**src/rtl/game_seq_ctrl_pkg.sv**
```systemverilog
// Shared definitions for the two-player factorization game sequencer:
// state codes, score limit, answer lookup and LFSR step.
package game_seq_ctrl_pkg;

   typedef enum logic [3:0] {
      ST_IDLE     = 4'b0000,
      ST_READY    = 4'b0010,
      ST_QUESTION = 4'b0011,
      ST_INPUT    = 4'b0100,
      ST_DRAW     = 4'b0110,
      ST_WRONG    = 4'b0111,
      ST_GOOD     = 4'b1000,
      ST_OUCH     = 4'b1001,
      ST_WIN      = 4'b1010,
      ST_LOSE     = 4'b1011
   } state_t;

   localparam logic [3:0] SCORE_MAX = 4'd9;
   localparam logic [3:0] DIN_MAX   = 4'd9;

   // Smallest prime factor of a question digit 2..9.
   function automatic logic [3:0] spf(input logic [3:0] q);
      logic [3:0] r;
      case (q)
         4'd2:    r = 4'd2;
         4'd3:    r = 4'd3;
         4'd4:    r = 4'd2;
         4'd5:    r = 4'd5;
         4'd6:    r = 4'd2;
         4'd7:    r = 4'd7;
         4'd8:    r = 4'd2;
         4'd9:    r = 4'd3;
         default: r = 4'd2;
      endcase
      return r;
   endfunction

   // Score increment that sticks at the match-winning limit.
   function automatic logic [3:0] sat_inc(input logic [3:0] s);
      return (s >= SCORE_MAX) ? SCORE_MAX : (s + 4'd1);
   endfunction

   // One step of the x^8+x^6+x^5+x^4+1 Fibonacci LFSR (shift left).
   function automatic logic [7:0] lfsr_next(input logic [7:0] l);
      return {l[6:0], l[7] ^ l[5] ^ l[4] ^ l[3]};
   endfunction

endpackage

```
**src/rtl/game_seq_ctrl_tick_gen.sv**
```systemverilog
// Timer for the game sequencer: a prescaler producing a tick every TICK_DIV
// cycles and a tick counter. Both restart on clr so a duration counts from
// the cycle after clr.
module game_seq_ctrl_tick_gen #(
   parameter int TICK_DIV = 500000,
   parameter int CW       = 16
) (
   input  logic          clk,
   input  logic          rst,
   input  logic          clr,
   output logic          tick,
   output logic [CW-1:0] tick_cnt
);

   localparam int PW = (TICK_DIV > 1) ? $clog2(TICK_DIV) : 1;

   logic [PW-1:0] presc_r;
   logic [CW-1:0] cnt_r;

   assign tick     = (presc_r == PW'(TICK_DIV - 1));
   assign tick_cnt = cnt_r;

   // Prescaler: wraps at TICK_DIV-1, realigned on clr.
   always_ff @(posedge clk or posedge rst) begin
      if (rst) begin
         presc_r <= '0;
      end else if (clr || tick) begin
         presc_r <= '0;
      end else begin
         presc_r <= presc_r + PW'(1);
      end
   end

   // Tick counter: counts ticks since the last clr.
   always_ff @(posedge clk or posedge rst) begin
      if (rst) begin
         cnt_r <= '0;
      end else if (clr) begin
         cnt_r <= '0;
      end else if (tick) begin
         cnt_r <= cnt_r + CW'(1);
      end else begin
         cnt_r <= cnt_r;
      end
   end

endmodule

```
**src/rtl/game_seq_ctrl.sv**
```systemverilog
// Two-player round sequencer for the factorization game.
// Optional build macro FALSE_START_EN: entries during QUESTION are judged as
// wrong answers for the entering player(s).
module game_seq_ctrl
   import game_seq_ctrl_pkg::*;
#(
   parameter int         TICK_DIV       = 500000,
   parameter int         READY_TICKS    = 100,
   parameter int         QUESTION_TICKS = 50,
   parameter int         INPUT_STEP     = 30,
   parameter int         RESULT_TICKS   = 150,
   parameter logic [7:0] LFSR_SEED      = 8'hA5
) (
   input  logic       CLK,
   input  logic       RST,
   input  logic       START,
   input  logic       P1_ENT,
   input  logic [3:0] P1_DIN,
   input  logic       P2_ENT,
   input  logic [3:0] P2_DIN,
   output logic [3:0] STATE,
   output logic [3:0] QUE,
   output logic [3:0] DIN,
   output logic [3:0] P1_SCORE,
   output logic [3:0] P2_SCORE
);

   state_t      state_r, state_nx;
   logic [3:0]  que_r, que_nx, din_r, din_nx;
   logic [3:0]  p1_r, p1_nx, p2_r, p2_nx;
   logic [7:0]  lfsr_r;
   logic        tick_s, elapsed_s, clr_s, fs_window_s, judge_en_s;
   logic        p1_ok_s, p2_ok_s, jvalid_s, p1_pt_s, p2_pt_s;
   logic [15:0] tick_cnt_s, limit_s;
   state_t      jstate_s;

   assign STATE    = state_r;
   assign QUE      = que_r;
   assign DIN      = din_r;
   assign P1_SCORE = p1_r;
   assign P2_SCORE = p2_r;

   game_seq_ctrl_tick_gen #(.TICK_DIV(TICK_DIV), .CW(16)) u_tick (
      .clk      (CLK),
      .rst      (RST),
      .clr      (clr_s),
      .tick     (tick_s),
      .tick_cnt (tick_cnt_s)
   );

`ifdef FALSE_START_EN
   assign fs_window_s = (state_r == ST_QUESTION);
`else
   assign fs_window_s = 1'b0;
`endif

   // Answers only count as correct during INPUT; a false start is always wrong.
   assign judge_en_s = (state_r == ST_INPUT) || fs_window_s;
   assign p1_ok_s    = (state_r == ST_INPUT) && (P1_DIN == spf(que_r));
   assign p2_ok_s    = (state_r == ST_INPUT) && (P2_DIN == spf(que_r));
   assign elapsed_s  = tick_s && (tick_cnt_s == (limit_s - 16'd1)) && (state_r != ST_IDLE);
   assign clr_s      = (state_nx != state_r) || elapsed_s;

   // Duration of the current state (or of one DIN step) in ticks.
   always_comb begin
      limit_s = 16'd1;
      case (state_r)
         ST_READY:    limit_s = 16'(READY_TICKS);
         ST_QUESTION: limit_s = 16'(QUESTION_TICKS);
         ST_INPUT:    limit_s = 16'(INPUT_STEP);
         ST_DRAW, ST_WRONG, ST_GOOD, ST_OUCH, ST_WIN, ST_LOSE:
                      limit_s = 16'(RESULT_TICKS);
         default:     limit_s = 16'd1;
      endcase
   end

   // Judge this cycle's entries: outcome state and who scores.
   always_comb begin
      jvalid_s = 1'b0;
      jstate_s = ST_DRAW;
      p1_pt_s  = 1'b0;
      p2_pt_s  = 1'b0;
      if (judge_en_s && (P1_ENT || P2_ENT)) begin
         jvalid_s = 1'b1;
         if (P1_ENT && P2_ENT) begin
            if (p1_ok_s && p2_ok_s) begin
               jstate_s = ST_GOOD;
            end else if (p1_ok_s) begin
               jstate_s = ST_WIN;
               p1_pt_s  = 1'b1;
            end else if (p2_ok_s) begin
               jstate_s = ST_LOSE;
               p2_pt_s  = 1'b1;
            end else begin
               jstate_s = ST_DRAW;
            end
         end else if (P1_ENT) begin
            if (p1_ok_s) begin
               jstate_s = ST_WIN;
               p1_pt_s  = 1'b1;
            end else begin
               jstate_s = ST_WRONG;
               p2_pt_s  = 1'b1;
            end
         end else begin
            if (p2_ok_s) begin
               jstate_s = ST_LOSE;
               p2_pt_s  = 1'b1;
            end else begin
               jstate_s = ST_OUCH;
               p1_pt_s  = 1'b1;
            end
         end
      end else begin
         jvalid_s = 1'b0;
      end
   end

   // Next state, question latch, DIN progress and scoring.
   always_comb begin
      state_nx = state_r;
      que_nx   = que_r;
      din_nx   = din_r;
      p1_nx    = p1_r;
      p2_nx    = p2_r;
      case (state_r)
         ST_IDLE: begin
            if (START) begin
               state_nx = ST_READY;
               if ((p1_r == SCORE_MAX) || (p2_r == SCORE_MAX)) begin
                  p1_nx = 4'd0;
                  p2_nx = 4'd0;
               end else begin
                  p1_nx = p1_r;
                  p2_nx = p2_r;
               end
            end else begin
               state_nx = ST_IDLE;
            end
         end
         ST_READY: begin
            if (elapsed_s) begin
               state_nx = ST_QUESTION;
               que_nx   = 4'd2 + {1'b0, lfsr_r[2:0]};
            end else begin
               state_nx = ST_READY;
            end
         end
         ST_QUESTION, ST_INPUT: begin
            if (jvalid_s) begin
               state_nx = jstate_s;
               p1_nx    = p1_pt_s ? sat_inc(p1_r) : p1_r;
               p2_nx    = p2_pt_s ? sat_inc(p2_r) : p2_r;
            end else if (elapsed_s) begin
               if (state_r == ST_QUESTION) begin
                  state_nx = ST_INPUT;
                  din_nx   = 4'd0;
               end else if (din_r == DIN_MAX) begin
                  state_nx = ST_DRAW;
               end else begin
                  din_nx = din_r + 4'd1;
               end
            end else begin
               state_nx = state_r;
            end
         end
         ST_DRAW, ST_WRONG, ST_GOOD, ST_OUCH, ST_WIN, ST_LOSE: begin
            if (elapsed_s) begin
               state_nx = ((p1_r == SCORE_MAX) || (p2_r == SCORE_MAX)) ? ST_IDLE : ST_READY;
            end else begin
               state_nx = state_r;
            end
         end
         default: state_nx = ST_IDLE;
      endcase
      if (state_nx != ST_INPUT) begin
         din_nx = 4'd0;
      end else begin
         din_nx = din_nx;
      end
   end

   // Game registers; reset aborts any round in progress.
   always_ff @(posedge CLK or posedge RST) begin
      if (RST) begin
         state_r <= ST_IDLE;
         que_r   <= 4'd0;
         din_r   <= 4'd0;
         p1_r    <= 4'd0;
         p2_r    <= 4'd0;
      end else begin
         state_r <= state_nx;
         que_r   <= que_nx;
         din_r   <= din_nx;
         p1_r    <= p1_nx;
         p2_r    <= p2_nx;
      end
   end

   // Free-running question generator.
   always_ff @(posedge CLK or posedge RST) begin
      if (RST) begin
         lfsr_r <= LFSR_SEED;
      end else begin
         lfsr_r <= lfsr_next(lfsr_r);
      end
   end

endmodule

```
**config.mk**
```make
export PLATFORM = asap7
export DESIGN_NAME = game_seq_ctrl
export DESIGN_NICKNAME = d
export VERILOG_FILES = /design/src/rtl/game_seq_ctrl_pkg.sv /design/src/rtl/game_seq_ctrl_tick_gen.sv /design/src/rtl/game_seq_ctrl.sv
export SDC_FILE = /design/constraint.sdc
export NUM_CORES = 1
export LEC_CHECK = 0
export BUFFER_PORTS_ARGS = -buffer_cell BUFx2_ASAP7_75t_R
export CAP_MARGIN = 5
export CORE_MARGIN = 1.5
export CORE_UTILIZATION = 60
export CORNER = TC
export CTS_BUF_LIST = BUFx4_ASAP7_75t_R BUFx8_ASAP7_75t_R
export DETAILED_ROUTE_END_ITERATION = 8
export GPL_ROUTABILITY_DRIVEN = 0
export PLACE_DENSITY_LB_ADDON = 0.2
export SYNTH_ARGS = -nofsm -noshare
export SYNTH_HDL_FRONTEND = slang
export SYNTH_HIERARCHICAL = 1
export SYNTH_MINIMUM_KEEP_SIZE = 0
export SYNTH_SLANG_ARGS = --single-unit
```
**constraint.sdc**
```tcl
# times in ps, capacitances in fF
create_clock -name CLK -period 859 [get_ports CLK]
set_input_delay 128.85 -clock CLK [delete_from_list [all_inputs] [get_ports CLK]]
set_output_delay 128.85 -clock CLK [all_outputs]
set_load 1 [all_outputs]
```
==> results of run 1 <==
==> final timing paths <==
path / end / slack (ps) / cells after the start
hold / removal: lfsr_r[7] / 50 / 1
setup / recovery: u_tick/presc_r[10] / 145 / 16
hold reg to reg: lfsr_r[7] / 50 / 1
max in group asynchronous: lfsr_r[0] / 638 / 2
setup reg to reg: u_tick/presc_r[10] / 145 / 16
min in group asynchronous: u_tick/tick_cnt[3] / 99 / 3
==> final cells by class <==
cell class	count	area share (%)
clock buffer	9	1.37
clock inverter	7	0.871
inverter	71	4.83
multi-input combinational	284	46.1
sequential	63	35.7
tap	72	3.14
tie	63	4.11
timing repair buffer	35	3.88
==> layout by cell type (no fill, tap or decap), types with 2 or more instances in the layout <==
cell	count
NOR3x1	4
AO21x1	13
INVx3	4
BUFx2	32
OA211x2	9
OR5x2	2
OR2x2	8
AOI21x1	10
DFFASRHQNx1	63
AOI211x1	7
OR4x2	3
AND5x1	4
BUFx3	3
INVx1	66
OAI21x1	20
AND4x1	4
INVx2	4
BUFx4	9
INVx5	2
AND3x1	29
AO31x2	2
NAND2x1	20
AND3x2	2
OR3x1	33
AND2x2	22
NOR2x1	17
AOI22x1	2
OR4x1	19
TIEHIx1	63
XNOR2x2	9
XOR2x2	11
OAI22x1	3
AO221x1	2
OR5x1	7
OA21x2	12
==> kinds of logic (layout without fill, tap and decap cells) <==
kind of cell	Yosys count	in the layout
compound gates	84	84
other cells	2	63
flops	63	63
buf+inv	86	122
xor+xnor	21	21
simple gates	179	179
==> power by group <==
| part | internal [mW] | switching (mW) |
|---|---|---|
| registers | 0.0507 | 0 |
| logic | 0.00154 | 0.00490 |
| clock network | 0.0226 | 0.0346 |
==> critical path, delay by kind of cell (launching register included) <==
family,cells,cell delay (ps)
and+or+nand+nor,10,451
AOI/OAI and AO/OA,3,90
DFF,1,78
buffers and inverters,3,68
==> metrics by stage <==
step | setup slack, ps | total power, mW
floorplan | 206 | 0.0573
global placement | 171 | 0.0588
detailed placement | 155 | 0.0588
CTS | 151 | 0.115
global route | 123 | 0.118
finish | 145 | 0.114
==> sequential cells by signal, indices dropped and copies added (netlist names) <==
| name | count |
|---|---|
| u_tick/tick_cnt | 16 |
| lfsr_r | 8 |
| DIN | 4 |
| P2_SCORE | 4 |
| u_tick/presc_r | 19 |
| QUE | 4 |
| P1_SCORE | 4 |
| STATE | 4 |
==> metal layers <==
metal  GRT usage, %  routed length, µm  up-vias
M6                0                  0        0
M5             2.33                 32        0
M1                -                  -     1622
M4             2.24                106       35
M7                0                  0        -
M2             18.5                388     2337
M3             15.6                531      280
==> results by group, run 1 <==
Outcome
  – Status: completed

GRT
  – Largest net degree at the start of global routing: 36
  – Gr ovfl total: 0
  – First-pass GRT wire length: between 1500 and 2000 µm
  – Vias in the first global route: ~3900
  – Global-route usage over all layers: 7.90%

Worst setup path
  – Arrival @ worst endpoint: 759 ps
  – Worst setup path class: reg -> reg
  – CP startpoint kind: flop
  – Crit-path max FO: 15
  – Slowest CP cell: DFFASRHQNx1
  – CP startpoint: u_tick/presc_r[0]
  – RR Startpoint: u_tick/presc_r[0]
  – CP peak stage delay: 78 ps
  – CP Cell Sequence: OR5x1 -> OR5x1 -> OR3x2 -> INVx4 -> INVx1 -> OR4x2 -> OR5x1 -> OR4x1 -> NAND2x1 -> AO31x2 -> OA211x2 -> OA211x2 -> NAND2x1 -> INVx1 -> AND2x2 -> AND3x1
  – Crit path top cell by count: OR5x1
  – Req. time, crit path: approximately 900 ps
  – Crit. End Element: flop

Floorplanning
  – Core Rows: 36
  – Die X: 13.0 µm
  – I/O pin cnt: 33
  – Core area: just under 100 µm²
  – Die ar.: roughly 170 µm²
  – Starting Density: between 60% and 70%
  – DIE HEIGHT: 13.0 µm

Worst hold path
  – Hold wc startpoint: lfsr_r[6]
  – Min-Delay Path Class: reg -> reg

STA
  – Tmin final: 714 ps
  – Slew at the pin closest to its max-slew limit: ~250 ps
  – Clock skew: around 5.2 ps
  – Setup violators final: 0
  – Max transition margin: approximately 22%
  – RSZ-0062 raised after global routing: no
  – Fin. max-slew vios: 0
  – TNS Setup: 0 ps
  – Fmax achieved: roughly 1.4 GHz
  – Fin Hold WS: 49.7 ps
  – Endpoints failing hold: 0
  – Tcrit/Tclk final: 83.2%

CTS
  – Post-cts repair resize count: 0
  – Clock Tree Buf Depth: 2
  – CTS Buf Count: 9
  – CTS Sinks: 63
  – CTS tree: built
  – H-tree levels: 3
  – Post-CTS setup buffer count: 0
  – Hold-fix buffers at CTS: 0
  – Worst-Skew Late Latency: between 60 and 70 ps
  – Root buf cell: BUFx4
  – Reg clk slew, reported paths: 22 ps

Synthesis
  – Sequential area share after synthesis: about 40%
  – Synth top area share: between 30% and 40%
  – FFs w/ async S/R, synth: 100%
  – Post-Syn Area per Cell: 0.138 µm²
  – XOR/XNOR Fraction of Synth Area: about 5.6%
  – Post-synth top flop: DFFASRHQNx1
  – Simple-Gate Fraction of Synth Area: 28.7%
  – FF+latch count, synth: 63
  – Post-synth top cells: INVx1 (66), DFFASRHQNx1 (63), OR3x1 (33)
  – Top-count cell post-synth: INVx1
  – Top cells by area, synth: DFFASRHQNx1 (40%), INVx1 (4.8%), OR3x1 (4.8%)
  – Synthesized area: 59.9 µm²
  – Largest family of logic cells by synthesized area: simple AND/OR/NAND/NOR gates
  – Cell taking the most area after synthesis: DFFASRHQNx1
  – Adder-Cell Fraction of Synth Area: 0%
  – Synth cell types: between 40 and 50
  – Cells after Synth: 435
  – Compound-Gate Fraction of Synth Area: 17.2%
  – Synth warn: 33

Route
  – Drt wl/cell: between 1.5 and 2 µm
  – Iter 0 DRT Violations: ~180
  – Total number of vias: about 4300
  – DRC viols: 0
  – Avg Vias per Cell: between 7 and 8
  – Final ANT Viol Nets: 0
  – DRT Pass-1 Iters: 4
  – Total Wirelength: ~1100 µm

Finish
  – Register area: between 20 and 25 µm²
  – Multi-input gate area: around 30 µm²
  – Final Cell Area: between 60 and 70 µm²
  – Fin util: 69.3%
  – Share of post-route cells with drive strength above 1: between 20% and 30%
  – Ant diodes: 0
  – Finished Layout Cells: a little over 600
  – Layout net count: 540
  – Fillers: 500
  – Synth-to-layout area growth: 11.7%

Run
  – Count of maximum capacitance violations: 0

Pwr
  – Worst VDD drop: 0.673 mV
  – P_leak: 53.6 nW
  – Cell Pwr Density: between 1500 and 2000 mW/mm²

Place
  – Inst Count DP: slightly below 600
  – Final HPWL DP: 828 µm
  – Placement Cell Area: between 60 and 70 µm²
  – Buffers on Ports: 32
(Power assumes the default switching activity.)
==> run 2: changes to the inputs <==
clock period = 670 ps   (was 859 ps; I/O delays follow)
==> run 2 against run 1 <==
Net effect:
- clock skew decreased by 0.21 ps
- register-to-register slack got worse by 120 ps
- non-clock buffer count grew 4
- combinational power up 29%
- sequential cell count unchanged
- sequential share of layout area is 0.22 points lower
- final area grew 0.61%
- total power rose by 29%
- worst hold slack got worse by 2.1 ps
- largest cell class unchanged
- sequential power increased by 28%
- fmax rose by 10%
- critical path type unchanged
==> results by group, run 2 (synthesized netlist as in run 1, its figures left out) <==
Route
  – DRC viols: 0
  – DRT Pass-1 Iters: 4
  – Total number of vias: 4313
  – Final ANT Viol Nets: 0
  – Total Wirelength: between 1000 and 1500 µm
  – Avg Vias per Cell: about 7.1
  – Drt wl/cell: approximately 1.8 µm
  – Iter 0 DRT Violations: between 70 and 80

Worst setup path
  – Crit path capture: u_tick/presc_r[12]
  – Crit path top cell by count: OR5x1
  – CP peak stage delay: 75 ps
  – Buf/Inv on CP: 3
  – Slowest CP cell: DFFASRHQNx1
  – FF-to-FF End: u_tick/presc_r[12]
  – RR Startpoint: u_tick/presc_r[1]
  – CP startpoint: u_tick/presc_r[1]
  – Crit-path leading delay family: simple AND/OR/NAND/NOR gates
  – Req. time, crit path: approximately 720 ps
  – Crit-path max FO: 13
  – Arrival @ worst endpoint: ~700 ps
  – Worst setup path class: reg -> reg
  – CP Depth: 16
  – R2R depth: 16
  – Internal reg-to-reg setup slack: between 20 and 25 ps
  – CP Cell Sequence: OR5x1 -> OR5x1 -> OR3x2 -> INVx4 -> INVx1 -> OR4x2 -> OR5x1 -> OR4x1 -> NAND2x1 -> AO31x2 -> OA211x2 -> OA211x2 -> NAND2x2 -> INVx1 -> AND2x2 -> AND3x1
  – Crit. End Element: flop
  – CP startpoint kind: flop

Finish
  – Multi-input gate area: ~31 µm²
  – Largest register by flop count: u_tick/presc_r
  – Leading cell type in the layout, fill and taps excluded: INVx1
  – Max reg flops: 19
  – Synth-to-layout area growth: 12.4%
  – Register area: ~24 µm²
  – Fillers: ~540
  – Layout net count: 544
  – Share of post-route cells with drive strength above 1: between 20% and 30%
  – Ant diodes: 0
  – Commonest cells after routing, fill and taps aside: INVx1 (66), DFFASRHQNx1 (63), TIEHIx1 (63)

STA
  – Max transition margin: about a fifth
  – Fin. max-slew vios: 0
  – Endpoints failing hold: 0
  – Clock skew: 4.97 ps
  – Slew at the pin closest to its max-slew limit: 260 ps
  – Fmax achieved: about 1.5 GHz
  – Tcrit/Tclk final: 96.7%
  – RSZ-0062 raised after global routing: no
  – TNS Setup: 0 ps
  – Tmin final: between 600 and 700 ps
  – Setup violators final: 0

Worst hold path
  – Min-Delay Path Class: reg -> reg

Floorplanning
  – I/O pin cnt: 33
  – DIE HEIGHT: 13.0 µm
  – Core Rows: 36
  – Core area: slightly below 100 µm²
  – Die ar.: about 170 µm²
  – Die X: approximately 13 µm
  – Starting Density: around 62%

CTS
  – Reg clk slew, reported paths: between 20 and 25 ps
  – H-tree levels: 3
  – CTS tree: built
  – Clock Tree Buf Depth: 2
  – Post-CTS setup buffer count: 0
  – Worst-Skew Late Latency: ~63 ps
  – CTS Buf Count: 9
  – Root buf cell: BUFx4
  – CTS Sinks: 63

Outcome
  – Status: completed

Run
  – Count of maximum capacitance violations: 0

GRT
  – Largest net degree at the start of global routing: 36
  – First-pass GRT wire length: approximately 1800 µm
  – Vias in the first global route: between 3000 and 4000
  – Global-route usage over all layers: between 7 and 8%
  – Gr ovfl total: 0

Pwr
  – P_leak: roughly 55 nW
  – Cell Pwr Density: approximately 2200 mW/mm²
  – Worst VDD drop: between 0.9 and 1 mV
  – Design Power: ~0.15 mW

Place
  – Final HPWL DP: ~810 µm
  – Buffers on Ports: 32
[run 2: cell types whose count changed in the layout (fill, tap and decap cells not counted)]
cell | previous run | this run
INVx4 | 1 | 3
INVx3 | 4 | 3
NAND2x2 | 0 | 1
NAND2x1 | 20 | 19
INVx5 | 2 | 1
BUFx3 | 3 | 7
[run 2: final cells by class]
type,count,area share [%]
clock buffer,9,1.36
clock inverter,7,0.866
inverter,71,4.80
multi-input combinational,284,45.9
sequential,63,35.4
tap,72,3.12
tie,63,4.09
timing repair buffer,39,4.37
[run 2: worst min-delay path by stage]
stage	startpoint	to	slack [ps]	depth (start not counted)
floorplan	lfsr_r[6]	lfsr_r[7]	47	1
global placement	lfsr_r[6]	lfsr_r[7]	48	1
detailed placement	lfsr_r[6]	lfsr_r[7]	49	1
CTS	lfsr_r[6]	lfsr_r[7]	48	1
global route	lfsr_r[6]	lfsr_r[7]	50	1
finish	lfsr_r[6]	lfsr_r[7]	48	1
[run 2: routing by layer]
layer  track usage [%]  vias up  wire [µm]  part of all wire [%]
M4                1.79       40         95                   8.9
M5                2.40        0         28                   2.6
M7                   0        -          0                     0
M6                   0        0          0                     0
M1                   -     1631          -                     -
M2                18.8     2373        408                    38
M3                15.6      269        538                    50
[run 2: timing repair]
| item | in CTS | in global routing |
|---|---|---|
| hold buffers | 0 | 0 |
| setup endpoints to repair | 0 | 21 |
| hold endpoints to repair | 0 | 0 |
| gates resized for setup | 0 | 1 |
[run 2: worst reg2reg max path, stage by stage (launching register included)]
cell	delay (ps)
DFFASRHQNx1	75
OR5x1	56
OR5x1	52
OR3x2	42
INVx4	18
INVx1	12
OR4x2	44
OR5x1	56
OR4x1	50
NAND2x1	17
AO31x2	34
OA211x2	29
OA211x2	31
NAND2x2	21
INVx1	19
AND2x2	40
AND3x1	35
[run 2: report_power, final]
group          total (mW)  switching (mW)  internal [mW]
Combinational     0.00834         0.00632        0.00198
Sequential         0.0651               0         0.0651
Clock              0.0738          0.0449         0.0288
Total               0.147          0.0513         0.0959
[run 2: stage by stage]
step	setup slack, ps	std cells	utilization, %	hold WS (ps)	area [µm²]
final	22.2	608	69.8	47.7	67.4
after global routing	5.95	608	69.8	50.0	67.4
after detailed placement	15.4	592	68.1	48.7	65.8
after global placement	26.6	592	68.1	48.4	65.8
after CTS	11.0	608	69.7	48.1	67.3
after floorplan	16.7	496	-	46.6	62.6
==> run 3: changes to the inputs <==
ABC_CLOCK_PERIOD_IN_PS = 670   (was unset)
SYNTH_HIERARCHICAL = unset   (was 1)
SYNTH_MINIMUM_KEEP_SIZE = unset   (was 0)
==> run 3 against run 2 <==
Net effect:
- worst hold slack got worse by 8.3 ps
- sequential share of layout area increased by 0.62 points
- die area down 1.4%
- total power grew 31%
- setup slack better by 57 ps
- cell count down 6.1%
- sequential power up 26%
- final area down 1.7%
- wire length decreased by 9.4%
- clock-buffer cell count is 2 higher
- critical path type unchanged
- critical endpoint is now u_tick.tick_cnt[14]
==> results by group, run 3 <==
Route
  – Total length of routed M4 wires: roughly 94 µm
  – Drt wl/cell: 1.70 µm
  – Final ANT Viol Nets: 0
  – Length of routed wiring on M2: approximately 390 µm
  – DRC viols: 0
  – Avg Vias per Cell: 6.97
  – Total number of vias: between 3000 and 4000
  – Iter 0 DRT Violations: 150
  – DR WL M3: roughly 470 µm
  – Total Wirelength: 970 µm
  – DRT Pass-1 Iters: 3

CTS
  – H-tree levels: 3
  – CTS Sinks: 63
  – CTS tree: built
  – Worst-Skew Late Latency: 62 ps
  – CTS Buf Count: 9
  – Clock Tree Buf Depth: 2
  – Post-CTS setup buffer count: 0
  – Reg clk slew, reported paths: 23 ps
  – Root buf cell: BUFx4
  – Hold-fix buffers at CTS: 0
  – Post-cts repair resize count: 0

Worst setup path
  – CP peak stage delay: roughly 75 ps
  – Crit path top cell by count: OR4x1
  – Crit-path max FO: 25
  – CP startpoint kind: flop
  – Arrival @ worst endpoint: approximately 630 ps
  – R2R depth: 11
  – Req. time, crit path: roughly 710 ps
  – CP Cell Sequence: OR4x1 -> OR4x1 -> OR3x1 -> OR5x1 -> OR4x1 -> OAI21x1 -> OR3x2 -> XNOR2x1 -> AND4x1 -> BUFx6f -> AND3x2
  – Crit. End Element: flop
  – Slowest CP cell: DFFASRHQNx1
  – Worst setup path class: reg -> reg

Finish
  – Largest register by flop count: u_tick.presc_r
  – Layout net count: just over 500
  – Final Cell Area: approximately 66 µm²
  – Fillers: ~510
  – Fin util: between 60% and 70%
  – Max reg flops: 19
  – Commonest cells after routing, fill and taps aside: DFFASRHQNx1 (63), TIEHIx1 (63), INVx1 (50)
  – Share of post-route cells with drive strength above 1: a little under a third
  – Synth-to-layout area growth: 12.5%
  – Ant diodes: 0

STA
  – Endpoints failing hold: 0
  – Fin. max-slew vios: 0
  – Clock skew: between 4 and 5 ps
  – TNS Setup: 0 ps
  – Tcrit/Tclk final: between 80 and 90%
  – Slew at the pin closest to its max-slew limit: approximately 190 ps
  – RSZ-0062 raised after global routing: no
  – Setup violators final: 0
  – Fin Hold WS: 39.4 ps
  – Max transition margin: between 40% and 50%
  – Tmin final: approximately 600 ps
  – Fmax achieved: between 1.5 and 2 GHz

GRT
  – Gr ovfl total: 0
  – Vias in the first global route: 3593
  – Global-route usage over all layers: 7.34%
  – First-pass GRT wire length: approximately 1600 µm
  – Largest net degree at the start of global routing: 56

Place
  – Final HPWL DP: ~730 µm
  – Placement Cell Area: around 65 µm²
  – Buffers on Ports: 32

Synthesis
  – Synth cell types: 38
  – Cells after Synth: about 400
  – Synth top area share: 40.6%
  – Post-synth top flop: DFFASRHQNx1
  – Post-Syn Area per Cell: approximately 0.15 µm²
  – Top cells by area, synth: DFFASRHQNx1 (41%), AND3x4 (4.2%), NAND2x1 (4.2%)
  – Sequential area share after synthesis: 40.6%
  – Cell taking the most area after synthesis: DFFASRHQNx1
  – FF+latch count, synth: 63
  – FFs w/ async S/R, synth: between 90% and 100%
  – Synthesized area: a little under 60 µm²
  – Post-synth top cells: DFFASRHQNx1 (63), INVx1 (51), NAND2x1 (28)
  – Top-count cell post-synth: DFFASRHQNx1
  – Synth warn: 1

Worst hold path
  – Min-Delay Path Class: in -> async

Outcome
  – Status: completed

Floorplanning
  – Starting Density: roughly three fifths
  – I/O pin cnt: 33
  – Die ar.: approximately 170 µm²
  – DIE HEIGHT: between 10 and 15 µm
  – Die X: 12.9 µm
  – Core Rows: 36
  – Core area: ~96 µm²

Pwr
  – Worst VDD drop: ~1.4 mV
  – Cell Pwr Density: ~2900 mW/mm²
  – Design Power: approximately 0.19 mW
  – P_leak: just over 50 nW

Run
  – Count of maximum capacitance violations: 0
run 3: cell types whose count changed after synthesis, moves of 9 or more:
cell | before | now
OR4x1 | 19 | 10
AND3x1 | 29 | 8
AND3x4 | 1 | 12
NOR2x1 | 17 | 6
INVx1 | 66 | 51
AND4x1 | 4 | 14
run 3: worst paths after layout:
| kind | start | to | slack [ps] |
|---|---|---|---|
| hold reg to reg | lfsr_r[6] | lfsr_r[7] | 47 |
| setup / recovery | u_tick.presc_r[13] | u_tick.tick_cnt[14] | 80 |
| min in group CLK | lfsr_r[6] | lfsr_r[7] | 47 |
| hold / removal | RST | P2_SCORE[2] | 39 |
| setup reg to reg | u_tick.presc_r[13] | u_tick.tick_cnt[14] | 80 |
| max in group asynchronous | RST | lfsr_r[5] | 465 |
run 3: per-layer routing:
layer / vias up / global-route usage (%) / share of wire (%)
M1: 1523 / - / -
M2: 2213 / 18.0 / 40
M3: 212 / 14.1 / 48
M4: 32 / 2.18 / 9.7
M5: 0 / 1.70 / 2.5
M6: 0 / 0 / 0
M7: - / 0 / 0
run 3: metrics by stage:
step | std cells | setup WS (ps)
final | 571 | 79.6
after floorplan | 463 | 141
after global placement | 555 | 96.7
after CTS | 571 | 86.1
after global routing | 571 | 68.3
after detailed placement | 555 | 91.2
run 3: worst max-delay path, delay by kind of cell (launching register included):
| family | cells | cell delay [ps] |
|---|---|---|
| AO/OA/AOI/OAI | 1 | 17 |
| XOR/XNOR | 1 | 21 |
| buffers and inverters | 1 | 44 |
| flip-flops | 1 | 75 |
| AND/OR/NAND/NOR | 8 | 406 |
run 3: cell families after synthesis:
family	count (synthesis)	synth area share (%)
and+or+nand+nor	158	27.9
AOI/OAI and AO/OA	91	18.9
buffers and inverters	67	6.84
DFF	63	40.6
xor gates and xnor gates	20	5.48
adders and majority gates	1	0.223
other	1	0.0743
run 3: layout make-up:
type	count	area [µm²]	area share, %
Clock buffer	11	1.20	1.81
Clock inverter	5	0.394	0.595
Inverter	51	2.25	3.39
Multi-Input combinational cell	270	30.9	46.7
Sequential cell	63	23.9	36.1
Tap cell	72	2.10	3.17
Tie cell	63	2.76	4.16
Timing Repair Buffer	36	2.74	4.14
run 3: power breakdown:
group / leakage [nW] / internal [mW] / switching, mW / total (mW)
clock network: 1.87 / 0.0348 / 0.0424 / 0.0772
registers: 9.12 / 0.0741 / 0.00776 / 0.0819
logic: 40.7 / 0.0166 / 0.0176 / 0.0342
total: 51.7 / 0.126 / 0.0677 / 0.193
